### src/rtl/dev_bus_pkg.sv
// Shared types and device map for the processor-side device bus.
// Holds the arbiter state encoding and the legality rule reused by the bridge.
package dev_bus_pkg;

    localparam int BUS_ADDR_W = 32;
    localparam int BUS_DATA_W = 32;

    typedef enum logic [1:0] {
        IDLE  = 2'd0,
        ISSUE = 2'd1,
        DONE  = 2'd2
    } state_t;

    localparam logic [31:0] TC_BASE = 32'h0000_7F00;
    localparam logic [31:0] TC_LAST = 32'h0000_7F08;
    localparam logic [31:0] OD_A    = 32'h0000_7F14;
    localparam logic [31:0] OD_B    = 32'h0000_7F18;
    localparam logic [31:0] ID_A    = 32'h0000_7F20;

    // Address is widened to 64 bits so callers of any width up to that compare exactly.
    function automatic logic addr_legal(input logic [63:0] addr, input logic we);
        logic ok;
        ok = 1'b0;
        if (addr[1:0] == 2'b00) begin
            if (addr >= 64'(TC_BASE) && addr <= 64'(TC_LAST)) begin
                ok = 1'b1;
            end else if (addr == 64'(OD_A) || addr == 64'(OD_B)) begin
                ok = 1'b1;
            end else if (addr == 64'(ID_A)) begin
                ok = ~we;
            end
        end
        return ok;
    endfunction

endpackage

### src/rtl/dev_bus_arbiter_if.sv
// Two-master request/ack bus plus the single bridge port behind the arbiter.
// The slave modport is the arbiter's view; master is the masters/bridge side.
interface dev_bus_arbiter_if
    import dev_bus_pkg::*;
#(
    parameter int ADDR_W = BUS_ADDR_W,
    parameter int DATA_W = BUS_DATA_W
);
    logic              m0_req;
    logic              m0_we;
    logic [ADDR_W-1:0] m0_addr;
    logic [DATA_W-1:0] m0_wd;
    logic              m0_ack;
    logic              m0_err;
    logic [DATA_W-1:0] m0_rd;

    logic              m1_req;
    logic              m1_we;
    logic [ADDR_W-1:0] m1_addr;
    logic [DATA_W-1:0] m1_wd;
    logic              m1_ack;
    logic              m1_err;
    logic [DATA_W-1:0] m1_rd;

    logic [ADDR_W-1:0] bus_addr;
    logic [DATA_W-1:0] bus_wd;
    logic              bus_we;
    logic [DATA_W-1:0] bus_rd;
    logic              busy;
    logic              gnt_id;

    modport slave (
        input  m0_req, m0_we, m0_addr, m0_wd,
        input  m1_req, m1_we, m1_addr, m1_wd,
        input  bus_rd,
        output m0_ack, m0_err, m0_rd,
        output m1_ack, m1_err, m1_rd,
        output bus_addr, bus_wd, bus_we, busy, gnt_id
    );

    modport master (
        output m0_req, m0_we, m0_addr, m0_wd,
        output m1_req, m1_we, m1_addr, m1_wd,
        output bus_rd,
        input  m0_ack, m0_err, m0_rd,
        input  m1_ack, m1_err, m1_rd,
        input  bus_addr, bus_wd, bus_we, busy, gnt_id
    );

endinterface

### src/rtl/dev_addr_check.sv
// Combinational legality decode of a word access against the device map.
// Zero latency, no state; shared between the arbiter and the bridge.
module dev_addr_check
    import dev_bus_pkg::*;
#(
    parameter int ADDR_W = BUS_ADDR_W
) (
    input  logic [ADDR_W-1:0] addr,
    input  logic              we,
    output logic              legal
);

    assign legal = addr_legal(64'(addr), we);

endmodule

### src/rtl/dev_bus_arbiter.sv
// Round-robin two-master arbiter onto the device bridge; ack/err two cycles after req.
// One access per three cycles; the losing master simply holds req until granted.
module dev_bus_arbiter
    import dev_bus_pkg::*;
#(
    parameter int ADDR_W = BUS_ADDR_W,
    parameter int DATA_W = BUS_DATA_W
) (
    input  logic             clk,
    input  logic             reset,
    dev_bus_arbiter_if.slave bus
);

    state_t                 state_q, state_d;
    logic                   last_id_q, last_id_d;
    logic                   gnt_id_q, gnt_id_d;
    logic                   busy_q, busy_d;
    logic [ADDR_W-1:0]      bus_addr_q, bus_addr_d;
    logic [DATA_W-1:0]      bus_wd_q, bus_wd_d;
    logic                   bus_we_q, bus_we_d;
    logic                   we_q, we_d;
    logic                   ok_q, ok_d;
    logic [1:0]             ack_q, ack_d;
    logic [1:0]             err_q, err_d;
    logic [1:0][DATA_W-1:0] rd_q, rd_d;

    logic              win;
    logic              sel_we;
    logic [ADDR_W-1:0] sel_addr;
    logic [DATA_W-1:0] sel_wd;
    logic              sel_legal;

    // On a tie the master that did not win last time goes next.
    always_comb begin
        win = 1'b0;
        if (bus.m0_req && bus.m1_req) begin
            win = ~last_id_q;
        end else if (bus.m1_req) begin
            win = 1'b1;
        end
        sel_we   = win ? bus.m1_we   : bus.m0_we;
        sel_addr = win ? bus.m1_addr : bus.m0_addr;
        sel_wd   = win ? bus.m1_wd   : bus.m0_wd;
    end

    dev_addr_check #(
        .ADDR_W (ADDR_W)
    ) u_addr_check (
        .addr  (sel_addr),
        .we    (sel_we),
        .legal (sel_legal)
    );

    always_comb begin
        state_d    = state_q;
        last_id_d  = last_id_q;
        gnt_id_d   = gnt_id_q;
        busy_d     = busy_q;
        bus_addr_d = bus_addr_q;
        bus_wd_d   = bus_wd_q;
        we_d       = we_q;
        ok_d       = ok_q;
        rd_d       = rd_q;
        bus_we_d   = 1'b0;
        ack_d      = 2'b00;
        err_d      = 2'b00;
        case (state_q)
            IDLE: begin
                if (bus.m0_req || bus.m1_req) begin
                    state_d    = ISSUE;
                    busy_d     = 1'b1;
                    gnt_id_d   = win;
                    bus_addr_d = sel_addr;
                    bus_wd_d   = sel_wd;
                    we_d       = sel_we;
                    ok_d       = sel_legal;
                    // Illegal writes still present the address but never strobe the bridge.
                    bus_we_d   = sel_we & sel_legal;
                end
            end
            ISSUE: begin
                state_d   = DONE;
                busy_d    = 1'b1;
                last_id_d = gnt_id_q;
                if (!we_q && ok_q) begin
                    rd_d[gnt_id_q] = bus.bus_rd;
                end
                ack_d[gnt_id_q] = ok_q;
                err_d[gnt_id_q] = ~ok_q;
            end
            DONE: begin
                state_d = IDLE;
                busy_d  = 1'b0;
            end
            default: begin
                state_d = IDLE;
                busy_d  = 1'b0;
            end
        endcase
    end

    always_ff @(posedge clk) begin
        if (reset) begin
            state_q    <= IDLE;
            last_id_q  <= 1'b1;
            gnt_id_q   <= 1'b0;
            busy_q     <= 1'b0;
            bus_addr_q <= '0;
            bus_wd_q   <= '0;
            bus_we_q   <= 1'b0;
            we_q       <= 1'b0;
            ok_q       <= 1'b0;
            ack_q      <= 2'b00;
            err_q      <= 2'b00;
            rd_q       <= '0;
        end else begin
            state_q    <= state_d;
            last_id_q  <= last_id_d;
            gnt_id_q   <= gnt_id_d;
            busy_q     <= busy_d;
            bus_addr_q <= bus_addr_d;
            bus_wd_q   <= bus_wd_d;
            bus_we_q   <= bus_we_d;
            we_q       <= we_d;
            ok_q       <= ok_d;
            ack_q      <= ack_d;
            err_q      <= err_d;
            rd_q       <= rd_d;
        end
    end

    assign bus.bus_addr = bus_addr_q;
    assign bus.bus_wd   = bus_wd_q;
    assign bus.bus_we   = bus_we_q;
    assign bus.busy     = busy_q;
    assign bus.gnt_id   = gnt_id_q;
    assign bus.m0_ack   = ack_q[0];
    assign bus.m1_ack   = ack_q[1];
    assign bus.m0_err   = err_q[0];
    assign bus.m1_err   = err_q[1];
    assign bus.m0_rd    = rd_q[0];
    assign bus.m1_rd    = rd_q[1];

endmodule

### src/flat_wrapper.sv
// flat-port wrapper written by rule: the top's interface ports become plain ports
module dev_bus_arbiter_flat import dev_bus_pkg::*;
#(
    parameter int ADDR_W = BUS_ADDR_W,
    parameter int DATA_W = BUS_DATA_W
)
  (clk, reset, bus_m0_req, bus_m0_we, bus_m0_addr, bus_m0_wd, bus_m1_req, bus_m1_we, bus_m1_addr, bus_m1_wd, bus_bus_rd, bus_m0_ack, bus_m0_err, bus_m0_rd, bus_m1_ack, bus_m1_err, bus_m1_rd, bus_bus_addr, bus_bus_wd, bus_bus_we, bus_busy, bus_gnt_id);
  dev_bus_arbiter_if #(.ADDR_W(ADDR_W), .DATA_W(DATA_W)) bus_i ();
  input  logic clk;
  input  logic reset;
  input wire logic [$bits(bus_i.m0_req)-1:0] bus_m0_req;
  input wire logic [$bits(bus_i.m0_we)-1:0] bus_m0_we;
  input wire logic [$bits(bus_i.m0_addr)-1:0] bus_m0_addr;
  input wire logic [$bits(bus_i.m0_wd)-1:0] bus_m0_wd;
  input wire logic [$bits(bus_i.m1_req)-1:0] bus_m1_req;
  input wire logic [$bits(bus_i.m1_we)-1:0] bus_m1_we;
  input wire logic [$bits(bus_i.m1_addr)-1:0] bus_m1_addr;
  input wire logic [$bits(bus_i.m1_wd)-1:0] bus_m1_wd;
  input wire logic [$bits(bus_i.bus_rd)-1:0] bus_bus_rd;
  output wire logic [$bits(bus_i.m0_ack)-1:0] bus_m0_ack;
  output wire logic [$bits(bus_i.m0_err)-1:0] bus_m0_err;
  output wire logic [$bits(bus_i.m0_rd)-1:0] bus_m0_rd;
  output wire logic [$bits(bus_i.m1_ack)-1:0] bus_m1_ack;
  output wire logic [$bits(bus_i.m1_err)-1:0] bus_m1_err;
  output wire logic [$bits(bus_i.m1_rd)-1:0] bus_m1_rd;
  output wire logic [$bits(bus_i.bus_addr)-1:0] bus_bus_addr;
  output wire logic [$bits(bus_i.bus_wd)-1:0] bus_bus_wd;
  output wire logic [$bits(bus_i.bus_we)-1:0] bus_bus_we;
  output wire logic [$bits(bus_i.busy)-1:0] bus_busy;
  output wire logic [$bits(bus_i.gnt_id)-1:0] bus_gnt_id;
  assign bus_i.m0_req = bus_m0_req;
  assign bus_i.m0_we = bus_m0_we;
  assign bus_i.m0_addr = bus_m0_addr;
  assign bus_i.m0_wd = bus_m0_wd;
  assign bus_i.m1_req = bus_m1_req;
  assign bus_i.m1_we = bus_m1_we;
  assign bus_i.m1_addr = bus_m1_addr;
  assign bus_i.m1_wd = bus_m1_wd;
  assign bus_i.bus_rd = bus_bus_rd;
  assign bus_m0_ack = bus_i.m0_ack;
  assign bus_m0_err = bus_i.m0_err;
  assign bus_m0_rd = bus_i.m0_rd;
  assign bus_m1_ack = bus_i.m1_ack;
  assign bus_m1_err = bus_i.m1_err;
  assign bus_m1_rd = bus_i.m1_rd;
  assign bus_bus_addr = bus_i.bus_addr;
  assign bus_bus_wd = bus_i.bus_wd;
  assign bus_bus_we = bus_i.bus_we;
  assign bus_busy = bus_i.busy;
  assign bus_gnt_id = bus_i.gnt_id;
  dev_bus_arbiter #(.ADDR_W(ADDR_W), .DATA_W(DATA_W)) u_core (.clk(clk), .reset(reset), .bus(bus_i));
endmodule
### config.mk
export PLATFORM = asap7
export DESIGN_NAME = dev_bus_arbiter_flat
export DESIGN_NICKNAME = d
export VERILOG_FILES = /design/src/rtl/dev_bus_pkg.sv /design/src/rtl/dev_bus_arbiter_if.sv /design/src/rtl/dev_addr_check.sv /design/src/rtl/dev_bus_arbiter.sv /design/src/flat_wrapper.sv
export SDC_FILE = /design/constraint.sdc
export NUM_CORES = 1
export LEC_CHECK = 0
export BUFFER_PORTS_ARGS = -buffer_cell BUFx2_ASAP7_75t_R
export CORE_MARGIN = 1.5
export CORE_UTILIZATION = 30
export CORNER = WC
export DETAILED_ROUTE_END_ITERATION = 8
export PLACE_DENSITY_LB_ADDON = 0.2
export SLEW_MARGIN = 20
export SYNTH_ARGS = -nofsm -noshare
export SYNTH_HDL_FRONTEND = slang
export SYNTH_SLANG_ARGS = --single-unit
### constraint.sdc
# times in ps, capacitances in fF
create_clock -name clk -period 570 [get_ports clk]
set_input_delay 28.5 -clock clk [delete_from_list [all_inputs] [get_ports clk]]
set_output_delay 28.5 -clock clk [all_outputs]
set_load 0.5 [all_outputs]
==> run summary, run 1 <==
status: finished clean
number of DRC markers in iteration 0: 179
grt ovf: 0
final hold violations: 0
global placement routability congestion: 0.556
final setup vio count: 0
switching power: 154 uW
ys flop type: DFFHQNx1
Synth top area share: 39.0%
number of cells produced by synthesis: 918
Port Buffers: 300
Leak: 1910 nW
sequential area share after synthesis: 39.0%
row count: 68
top-level I/O count: 301
P per Cell Area: 4500 mW/mm^2
Max-Cap Viols: 0
Crit Path Class: flop to flop
most frequent cells after synthesis: 177 x BUFx2, 149 x INVx1, 140 x DFFHQNx1
top-count cell post-synth: BUFx2
first-pass GRT wire length: 4420 microns
compound-cell area share of the yosys netlist: 16.8%
biggest area consumer among synthesized cells: DFFHQNx1
max-slew violation count: 0
number of global-route vias before repair: 7873
Worst VDD drop: 0.00190 V
Remaining DRCs: 0
CTS sink count: 140
Root Buffer: BUFx4
DR vias/cell: 6.08
routed length on M2: 1170 microns
cells along the critical path: OAI21x1, BUFx5, AO21x1, AOI211x1, AO21x1, AND3x2, BUFx2
post-synthesis adder-cell area fraction: 0%
Seq pwr share: 40.4%
CP max stage delay: 108 ps
clock share of power: 39.2%
post-CTS sizing: 0
Worst-Margin Slew: 220 ps
drt pass-1 iters: 4
Yosys reg bits: 140
Post-Route WL: 3000 microns
post-synthesis xor/xnor area fraction: 0%
crit share post-route: 86.8%
WL M4: 380 microns
simple-gate share of the synthesized area: 24.7%
total power: 627 uW
setup_tns: 0 ps
die extent in y: 21.7 microns
Post-DRT Antenna Nets: 0
critical path required time: 687 ps
Crit Reg-Reg Startpoint: u_core.last_id_q$_SDFFE_PP1P_
fraction of layout cells with a size suffix above 1: 63.7%
Highest Clock Rate: 2020 MHz
CORE AREA: 342 sq um
critical path's top delay family: compound AO/OA/AOI/OAI gates
wire length per cell: 2.11 microns
crit path DAT: 612 ps
Syn Std Cell Area: 105 sq um
RSZ-0062 raised after global routing: false
M3 routed WL: 1280 microns
Worst Skew: 7.72 ps
dpl cells: 1184
Avg Cell Area, Syn: 0.114 sq um
Longest Clk Path Bufs: 2
Synth async-reset ratio: 0%
CTS tree: built
dpl hpwl: 2220 microns
Netlist cell types: 23
internal power: 470 uW
Die Footprint: 470 sq um
Antenna Diode Count: 0
via count: 8661
largest net degree at the start of global routing: 53
setup slack, reg-to-reg: 75 ps
Slew HR: 31.3%
total track usage: 7.47%
Initial Utilization: 30.6%
slowest CP cell: DFFHQNx1
area grow syn2layout: 33.1%
clock transition at the registers of the reported paths: 25 ps
crit path max fanout: 28
synth top area cells: DFFHQNx1 39%, OA211x2 15%, BUFx2 12%
Sw Ratio: 24.6%
reg2reg path depth: 7
Post-Layout Cell Count: 1425
combinational share of power: 20.4%
fin nets: 1442
largest family of logic cells by synthesized area: simple AND/OR/NAND/NOR gates
number of buffers and inverters on the critical path: 2
syn_nets: 1084
CP Capture Point: u_core.bus.bus_we$_SDFF_PP0_
HP Class: input pin to flop
Final min period: 495 ps
Inserted Clock Buffers: 17
Die Wd: 21.7 microns
# H-tree levels: 4
Clock Latency Late Sink: 125 ps
type of origin of the critical path: flop
Worst R2R End: u_core.bus.bus_we$_SDFF_PP0_
CP startpoint: u_core.last_id_q$_SDFFE_PP1P_
Warnings, synthesis: 1
CP endpoint kind: flop
Crit path top cell by count: AO21x1
stages on the worst setup path: 7
-- power groups by stage --
stage                     combinational (mW)  sequential (mW)  clock [mW]
after global routing                   0.136            0.253       0.259
after global placement                 0.107            0.260           0
final                                  0.128            0.253       0.246
after floorplan                       0.0796            0.260           0
after detailed placement               0.107            0.260           0
after CTS                              0.123            0.253       0.251
-- cell usage in the layout, fill, tap and decap left out, types with 6 or more instances in the layout --
cell type    n
AND3x1       7
OR3x1       63
BUFx2      518
INVx1      148
BUFx10      18
OR5x1        6
DFFHQNx1   140
NAND2x1     77
OR4x1       11
AO21x1       7
OA211x2    136
AND2x2     122
-- metrics by stage --
| step | utilization [%] | area [sq um] | hold slack (ps) | setup WS [ps] |
|---|---|---|---|---|
| after detailed placement | 34.6 | 118 | 75.0 | 101 |
| after global routing | 40.7 | 139 | 0.0106 | 54.4 |
| after floorplan | - | 105 | 40.2 | 157 |
| after global placement | 34.6 | 118 | 74.8 | 105 |
| after CTS | 39.3 | 135 | 0.0350 | 74.4 |
| final | 40.7 | 139 | 7.35 | 75.1 |
-- area by class of cell --
type,instances,area [sq um]
well taps,136,3.97
multi-input cells,441,43.4
fillers,1757,203
flip-flops and latches,140,40.8
clock inverters,9,0.846
clock buffers,23,4.84
inverters,150,6.60
repair buffers,526,38.8
-- worst reg2reg max path: stages, from the launching register on --
cell and delay, ps:
DFFHQNx1 108, OAI21x1 100, BUFx5 93, AO21x1 59, AOI211x1 33, AO21x1 40
AND3x2 28, BUFx2 26
-- flip-flops by register name (all words and copies together), names as in the netlist --
name / cells
u_core.bus.bus_wd: 32
u_core.err_q: 2
u_core.bus.m1_rd: 32
u_core.state_q: 2
u_core.ok_q: 1
u_core.bus.busy: 1
u_core.we_q: 1
u_core.bus.m0_rd: 32
u_core.last_id_q: 1
u_core.bus.bus_addr: 32
u_core.bus.bus_we: 1
u_core.bus.gnt_id: 1
u_core.ack_q: 2
-- timing repair --
| action | in CTS | in global routing |
|---|---|---|
| hold buffers | 145 | 64 |
| setup buffers | 0 | 0 |
| endpoints found under the hold margin | 109 | 78 |
-- worst min path at each step --
stage | start | endpoint | slack (ps) | cells after the start
floorplan | reset | u_core.ack_q[1]$_SDFF_PP0_ | 40 | 2
global placement | reset | u_core.ack_q[1]$_SDFF_PP0_ | 75 | 3
detailed placement | reset | u_core.ack_q[1]$_SDFF_PP0_ | 75 | 3
CTS | bus_bus_rd[4] | u_core.bus.m0_rd[4]$_SDFFE_PP0P_ | 0.04 | 4
global route | bus_bus_rd[15] | u_core.bus.m0_rd[15]$_SDFFE_PP0P_ | 0.01 | 4
finish | bus_m0_wd[29] | u_core.bus.bus_wd[29]$_SDFFE_PP0P_ | 7 | 4
-- routing by layer --
| layer | track usage, % | vias to the layer above | share of wire [%] |
|---|---|---|---|
| M1 | - | 3549 | - |
| M2 | 15.4 | 4400 | 39 |
| M3 | 13.2 | 531 | 43 |
| M4 | 5.41 | 169 | 13 |
| M5 | 2.96 | 8 | 5.8 |
| M6 | 0 | 4 | 0 |
| M7 | 0 | - | 0 |
-- cell families (layout without fill, tap and decap cells) --
group | after synthesis | in the layout
compound gates | 151 | 151
buf+inv | 337 | 708
flops | 140 | 140
simple gates | 290 | 290
Power figures use the tool's default switching activity.
==> run 2: changes to the inputs <==
==> constraint.sdc (replaced) <==
# times in ps, capacitances in fF
create_clock -name clk -period 610 [get_ports clk]
set_input_delay 30.5 -clock clk [delete_from_list [all_inputs] [get_ports clk]]
set_output_delay 30.5 -clock clk [all_outputs]
set_load 0.5 [all_outputs]
==> run summary, run 2 (synthesized netlist as in run 1, its figures left out) <==
final hold violations: 0
Sw Ratio: 24.0%
Crit Path Class: flop to flop
Remaining DRCs: 0
post-CTS sizing: 0
status: finished clean
slowest CP cell: OAI21x1
fin area: 134 sq um
die extent in y: 21.7 microns
most frequent cells in the layout: 457 x BUFx2, 148 x INVx1, 140 x DFFHQNx1
first-pass GRT wire length: 4470 microns
reg2reg path depth: 7
CTS tree: built
cells along the critical path: OAI21x1, BUFx6f, BUFx6f, AND2x2, OR3x1, BUFx2, OA211x2
setup_tns: 0 ps
Post-DRT Antenna Nets: 0
Slew HR: 34.1%
Crit path top cell by count: BUFx6f
CP endpoint kind: flop
Worst VDD drop: 0.00189 V
Crit Reg-Reg Startpoint: u_core.last_id_q$_SDFFE_PP1P_
Worst-Margin Slew: 211 ps
CORE AREA: 342 sq um
fin nets: 1375
via count: 8413
Die Footprint: 470 sq um
Worst Skew: 8.00 ps
grt ovf: 0
largest net degree at the start of global routing: 96
crit path max fanout: 32
Max-Cap Viols: 0
HP Class: input pin to flop
clock transition at the registers of the reported paths: 24 ps
Initial Utilization: 30.6%
Port Buffers: 300
Post-DP Area: 118 sq um
Antenna Diode Count: 0
number of global-route vias before repair: 7838
Root Buffer: BUFx4
top-level I/O count: 301
commonest non-fill, non-tap cell in the layout: BUFx2
# H-tree levels: 4
drt pass-1 iters: 4
RSZ-0062 raised after global routing: false
final setup vio count: 0
max-slew violation count: 0
DR vias/cell: 6.20
Seq pwr share: 42.2%
hold path start: bus_m1_addr[18]
Place WS: 127 ps
Final min period: 519 ps
fraction of layout cells with a size suffix above 1: 61.7%
internal power: 424 uW
total track usage: 7.50%
dpl hpwl: 2180 microns
Highest Clock Rate: 1930 MHz
P per Cell Area: 4190 mW/mm^2
CTS sink count: 140
crit path DAT: 621 ps
combinational share of power: 20.1%
post-CTS setup buffers: 0
area grow syn2layout: 27.8%
switching power: 135 uW
clock share of power: 37.7%
critical path required time: 711 ps
total power: 561 uW
Post-Route WL: 2980 microns
row count: 68
number of DRC markers in iteration 0: 131
hold endpoint: u_core.bus.bus_addr[18]$_SDFFE_PP0P_
Die Wd: 21.7 microns
CP max stage delay: 109 ps
Hold Crit Depth: 4
Longest Clk Path Bufs: 2
post-route setup slack: 90.6 ps
global placement routability congestion: 0.558
wire length per cell: 2.20 microns
setup slack, reg-to-reg: 91 ps
Inserted Clock Buffers: 17
crit share post-route: 85.1%
Clock Latency Late Sink: 125 ps
Leak: 1820 nW
Worst R2R End: u_core.bus.bus_wd[22]$_SDFFE_PP0P_
type of origin of the critical path: flop
run 2: cell types whose count changed in the layout (fill, tap and decap cells not counted), sizes merged:
cell,before,now
INV,159,154
BUF,549,486
run 2: metrics by stage:
stage	utilization (%)	cells	hold WS [ps]
CTS	38.2	1314	0.00269
floorplan	-	918	42.2
finish	39.1	1357	7.99
global route	39.1	1357	0.150
detailed placement	34.5	1179	80.6
global placement	34.5	1179	80.1
run 2: worst max-delay path by stage:
stage	startpoint	end	slack, ps	cells past startpoint
2_1_floorplan	u_core.last_id_q$_SDFFE_PP1P_	u_core.bus.bus_we$_SDFF_PP0_	197	6
3_3_place_gp	u_core.last_id_q$_SDFFE_PP1P_	u_core.bus.bus_wd[24]$_SDFFE_PP0P_	134	6
3_5_place_dp	u_core.last_id_q$_SDFFE_PP1P_	u_core.bus.bus_wd[30]$_SDFFE_PP0P_	127	6
4_1_cts	u_core.last_id_q$_SDFFE_PP1P_	u_core.bus.bus_wd[23]$_SDFFE_PP0P_	101	7
5_1_grt	u_core.last_id_q$_SDFFE_PP1P_	u_core.bus.bus_wd[22]$_SDFFE_PP0P_	70	7
6_report	u_core.last_id_q$_SDFFE_PP1P_	u_core.bus.bus_wd[22]$_SDFFE_PP0P_	91	7
run 2: routing by layer:
layer | GRT usage (%) | routed length [microns] | part of all wire, % | up-vias
M1 | - | - | - | 3414
M6 | 0.0912 | 3 | 0.10 | 0
M7 | 0 | 0 | 0 | -
M4 | 5.33 | 380 | 13 | 165
M2 | 15.9 | 1180 | 40 | 4313
M5 | 2.94 | 171 | 5.7 | 2
M3 | 12.9 | 1250 | 42 | 519
run 2: cell type report:
class                   count  area (sq um)
repair buffers            459          33.8
inverters                 150          6.60
flip-flops and latches    140          40.8
clock buffers              27          4.81
clock inverters             4         0.292
well taps                 136          3.97
fillers                  1804           208
multi-input cells         441          43.4
run 2: timing repair:
action | in CTS | in global routing
endpoints found under the hold margin | 91 | 33
hold buffers | 104 | 43
setup endpoints to repair | 0 | 0
run 2: critical path, delay by kind of cell (launching register included):
kind / cells / cell delay [ps]
flip-flops: 1 / 107
AND/OR/NAND/NOR: 2 / 61
buffers and inverters: 3 / 160
AO/OA/AOI/OAI: 2 / 146
run 2: power by group through the flow:
stage / Clock [mW] / Combinational, mW / Sequential (mW)
6_report: 0.211 / 0.113 / 0.236
5_1_grt: 0.223 / 0.120 / 0.237
4_1_cts: 0.216 / 0.110 / 0.236
3_5_place_dp: 0 / 0.0995 / 0.243
3_3_place_gp: 0 / 0.0995 / 0.243
2_1_floorplan: 0 / 0.0745 / 0.243
==> run 3: changes to the inputs <==
--- a/config.mk
+++ b/config.mk
@@ -5,8 +5,9 @@
 export SDC_FILE = /design/constraint.sdc
 export NUM_CORES = 1
 export LEC_CHECK = 0
+export ABC_AREA = 1
 export BUFFER_PORTS_ARGS = -buffer_cell BUFx2_ASAP7_75t_R
-export CORE_MARGIN = 1.5
+export CORE_MARGIN = 0.75
 export CORE_UTILIZATION = 30
 export CORNER = WC
 export DETAILED_ROUTE_END_ITERATION = 8
==> run summary, run 3 <==
crit path DAT: 617 ps
cells along the critical path: OAI21x1, BUFx5, NAND2x1, OAI21x1, BUFx2, INVx1, OAI21x1, NAND2x1, NOR2x1, NAND3x1, AOI21x1, BUFx2
CTS tree: built
max-slew violation count: 0
Clock Latency Late Sink: 123 ps
number of buffers and inverters on the critical path: 4
Post-Route WL: 2730 microns
via count: 9070
routed length on M2: 1060 microns
sequential area share after synthesis: 39.7%
post-CTS sizing: 0
Slew HR: 34.7%
Remaining DRCs: 0
Avg Cell Area, Syn: 0.112 sq um
CTS sink count: 140
most frequent cells after synthesis: 221 x INVx1, 140 x DFFHQNx1, 119 x BUFx2
largest net degree at the start of global routing: 69
Post-Layout Cell Count: 1564
Port Buffers: 300
Crit Path Class: flop to flop
Filler Cell Count: 1760
status: finished clean
global placement routability congestion: 0.553
number of cells produced by synthesis: 916
wire length per cell: 1.75 microns
number of global-route vias before repair: 8939
CTS Hold Bufs: 255
crit share post-route: 82.5%
Post-DRT Antenna Nets: 0
HP Class: input pin to flop
fraction of layout cells with a size suffix above 1: 52.0%
row count: 68
P per Cell Area: 4130 mW/mm^2
DR vias/cell: 5.80
Die Footprint: 400 sq um
WL M4: 273 microns
syn_nets: 1082
Syn Std Cell Area: 103 sq um
Crit path top cell by count: OAI21x1
final hold violations: 0
Leak: 1890 nW
drt pass-1 iters: 4
M3 routed WL: 1260 microns
Inserted Clock Buffers: 17
top-count cell post-synth: INVx1
grt ovf: 0
post-CTS setup buffers: 0
Longest Clk Path Bufs: 2
Highest Clock Rate: 1990 MHz
total power: 610 uW
type of origin of the critical path: flop
critical path required time: 724 ps
# H-tree levels: 4
Initial Utilization: 30.3%
final setup vio count: 0
setup_tns: 0 ps
fin util: 43.6%
Synth async-reset ratio: 0%
Die Wd: 20.0 microns
most frequent cells in the layout: 595 x BUFx2, 218 x INVx1, 140 x DFFHQNx1
RSZ-0062 raised after global routing: false
crit path max fanout: 39
Root Buffer: BUFx4
first-pass GRT wire length: 4260 microns
CP max stage delay: 97 ps
dpl cells: 1240
commonest non-fill, non-tap cell in the layout: BUFx2
Max-Cap Viols: 0
top-level I/O count: 301
Final min period: 503 ps
critical path's top delay family: buffers and inverters
area grow syn2layout: 43.8%
dpl hpwl: 1850 microns
die extent in y: 20.0 microns
Netlist cell types: 22
ys flop type: DFFHQNx1
total track usage: 8.19%
CORE AREA: 339 sq um
fin nets: 1582
Yosys reg bits: 140
Synth top area share: 39.7%
Worst Skew: 7.23 ps
Worst VDD drop: 0.00146 V
slowest CP cell: DFFHQNx1
clock transition at the registers of the reported paths: 23 ps
biggest area consumer among synthesized cells: DFFHQNx1
Antenna Diode Count: 0
Warnings, synthesis: 1
CP endpoint kind: flop
Worst-Margin Slew: 209 ps
synth top area cells: DFFHQNx1 40%, INVx1 9.4%, BUFx2 8.4%
number of DRC markers in iteration 0: 144
## run 3: cell families after synthesis
family / synth area share (%)
buffers and inverters: 18.5
flip-flops: 39.7
AO/OA/AOI/OAI: 25.1
AND/OR/NAND/NOR: 16.7
## run 3: through the flow
step                hold slack [ps]  setup slack [ps]  cell area, sq um
floorplan                      43.7               193               103
global placement               75.4               152               121
detailed placement             76.8               146               121
CTS                           -11.9               109               145
global route                  0.502              87.5               148
finish                         3.04               107               148
## run 3: cell type report
class,count,area (sq um),share of cell area [%]
repair buffers,606,44.9,30.4
inverters,221,9.72,6.58
multi-input cells,430,43.0,29.1
well taps,136,3.97,2.68
flip-flops and latches,140,40.8,27.6
clock buffers,24,4.91,3.32
clock inverters,7,0.569,0.385
## run 3: worst register-to-register path, stage delays in order (launching register included)
cell      delay, ps
DFFHQNx1         97
OAI21x1          24
BUFx5            70
NAND2x1          59
OAI21x1          33
BUFx2            42
INVx1            21
OAI21x1          21
NAND2x1          24
NOR2x1           20
NAND3x1          33
AOI21x1          19
BUFx2            31
## run 3: worst paths after layout
path | endpoint | start | cells after the start | slack [ps]
setup / recovery | u_core.ok_q$_SDFFE_PP0P_ | u_core.last_id_q$_SDFFE_PP1P_ | 12 | 107
hold / removal | u_core.we_q$_SDFFE_PP0P_ | bus_m0_we | 6 | 3
setup reg to reg | u_core.ok_q$_SDFFE_PP0P_ | u_core.last_id_q$_SDFFE_PP1P_ | 12 | 107
hold reg to reg | u_core.we_q$_SDFFE_PP0P_ | u_core.we_q$_SDFFE_PP0P_ | 1 | 81
## run 3: routing by layer
layer  share of wire, %  GRT usage [%]  vias to the layer above
M1                    -              -                     3797
M7                    0              0                        -
M3                   46           16.2                      543
M5                  4.8           2.87                        0
M2                   39           17.1                     4560
M6                    0              0                        0
M4                   10           3.90                      170
## run 3: report_power, final
group / switching, mW / internal (mW)
Sequential: 0.00593 / 0.237
Clock: 0.0871 / 0.136
Combinational: 0.0635 / 0.0797
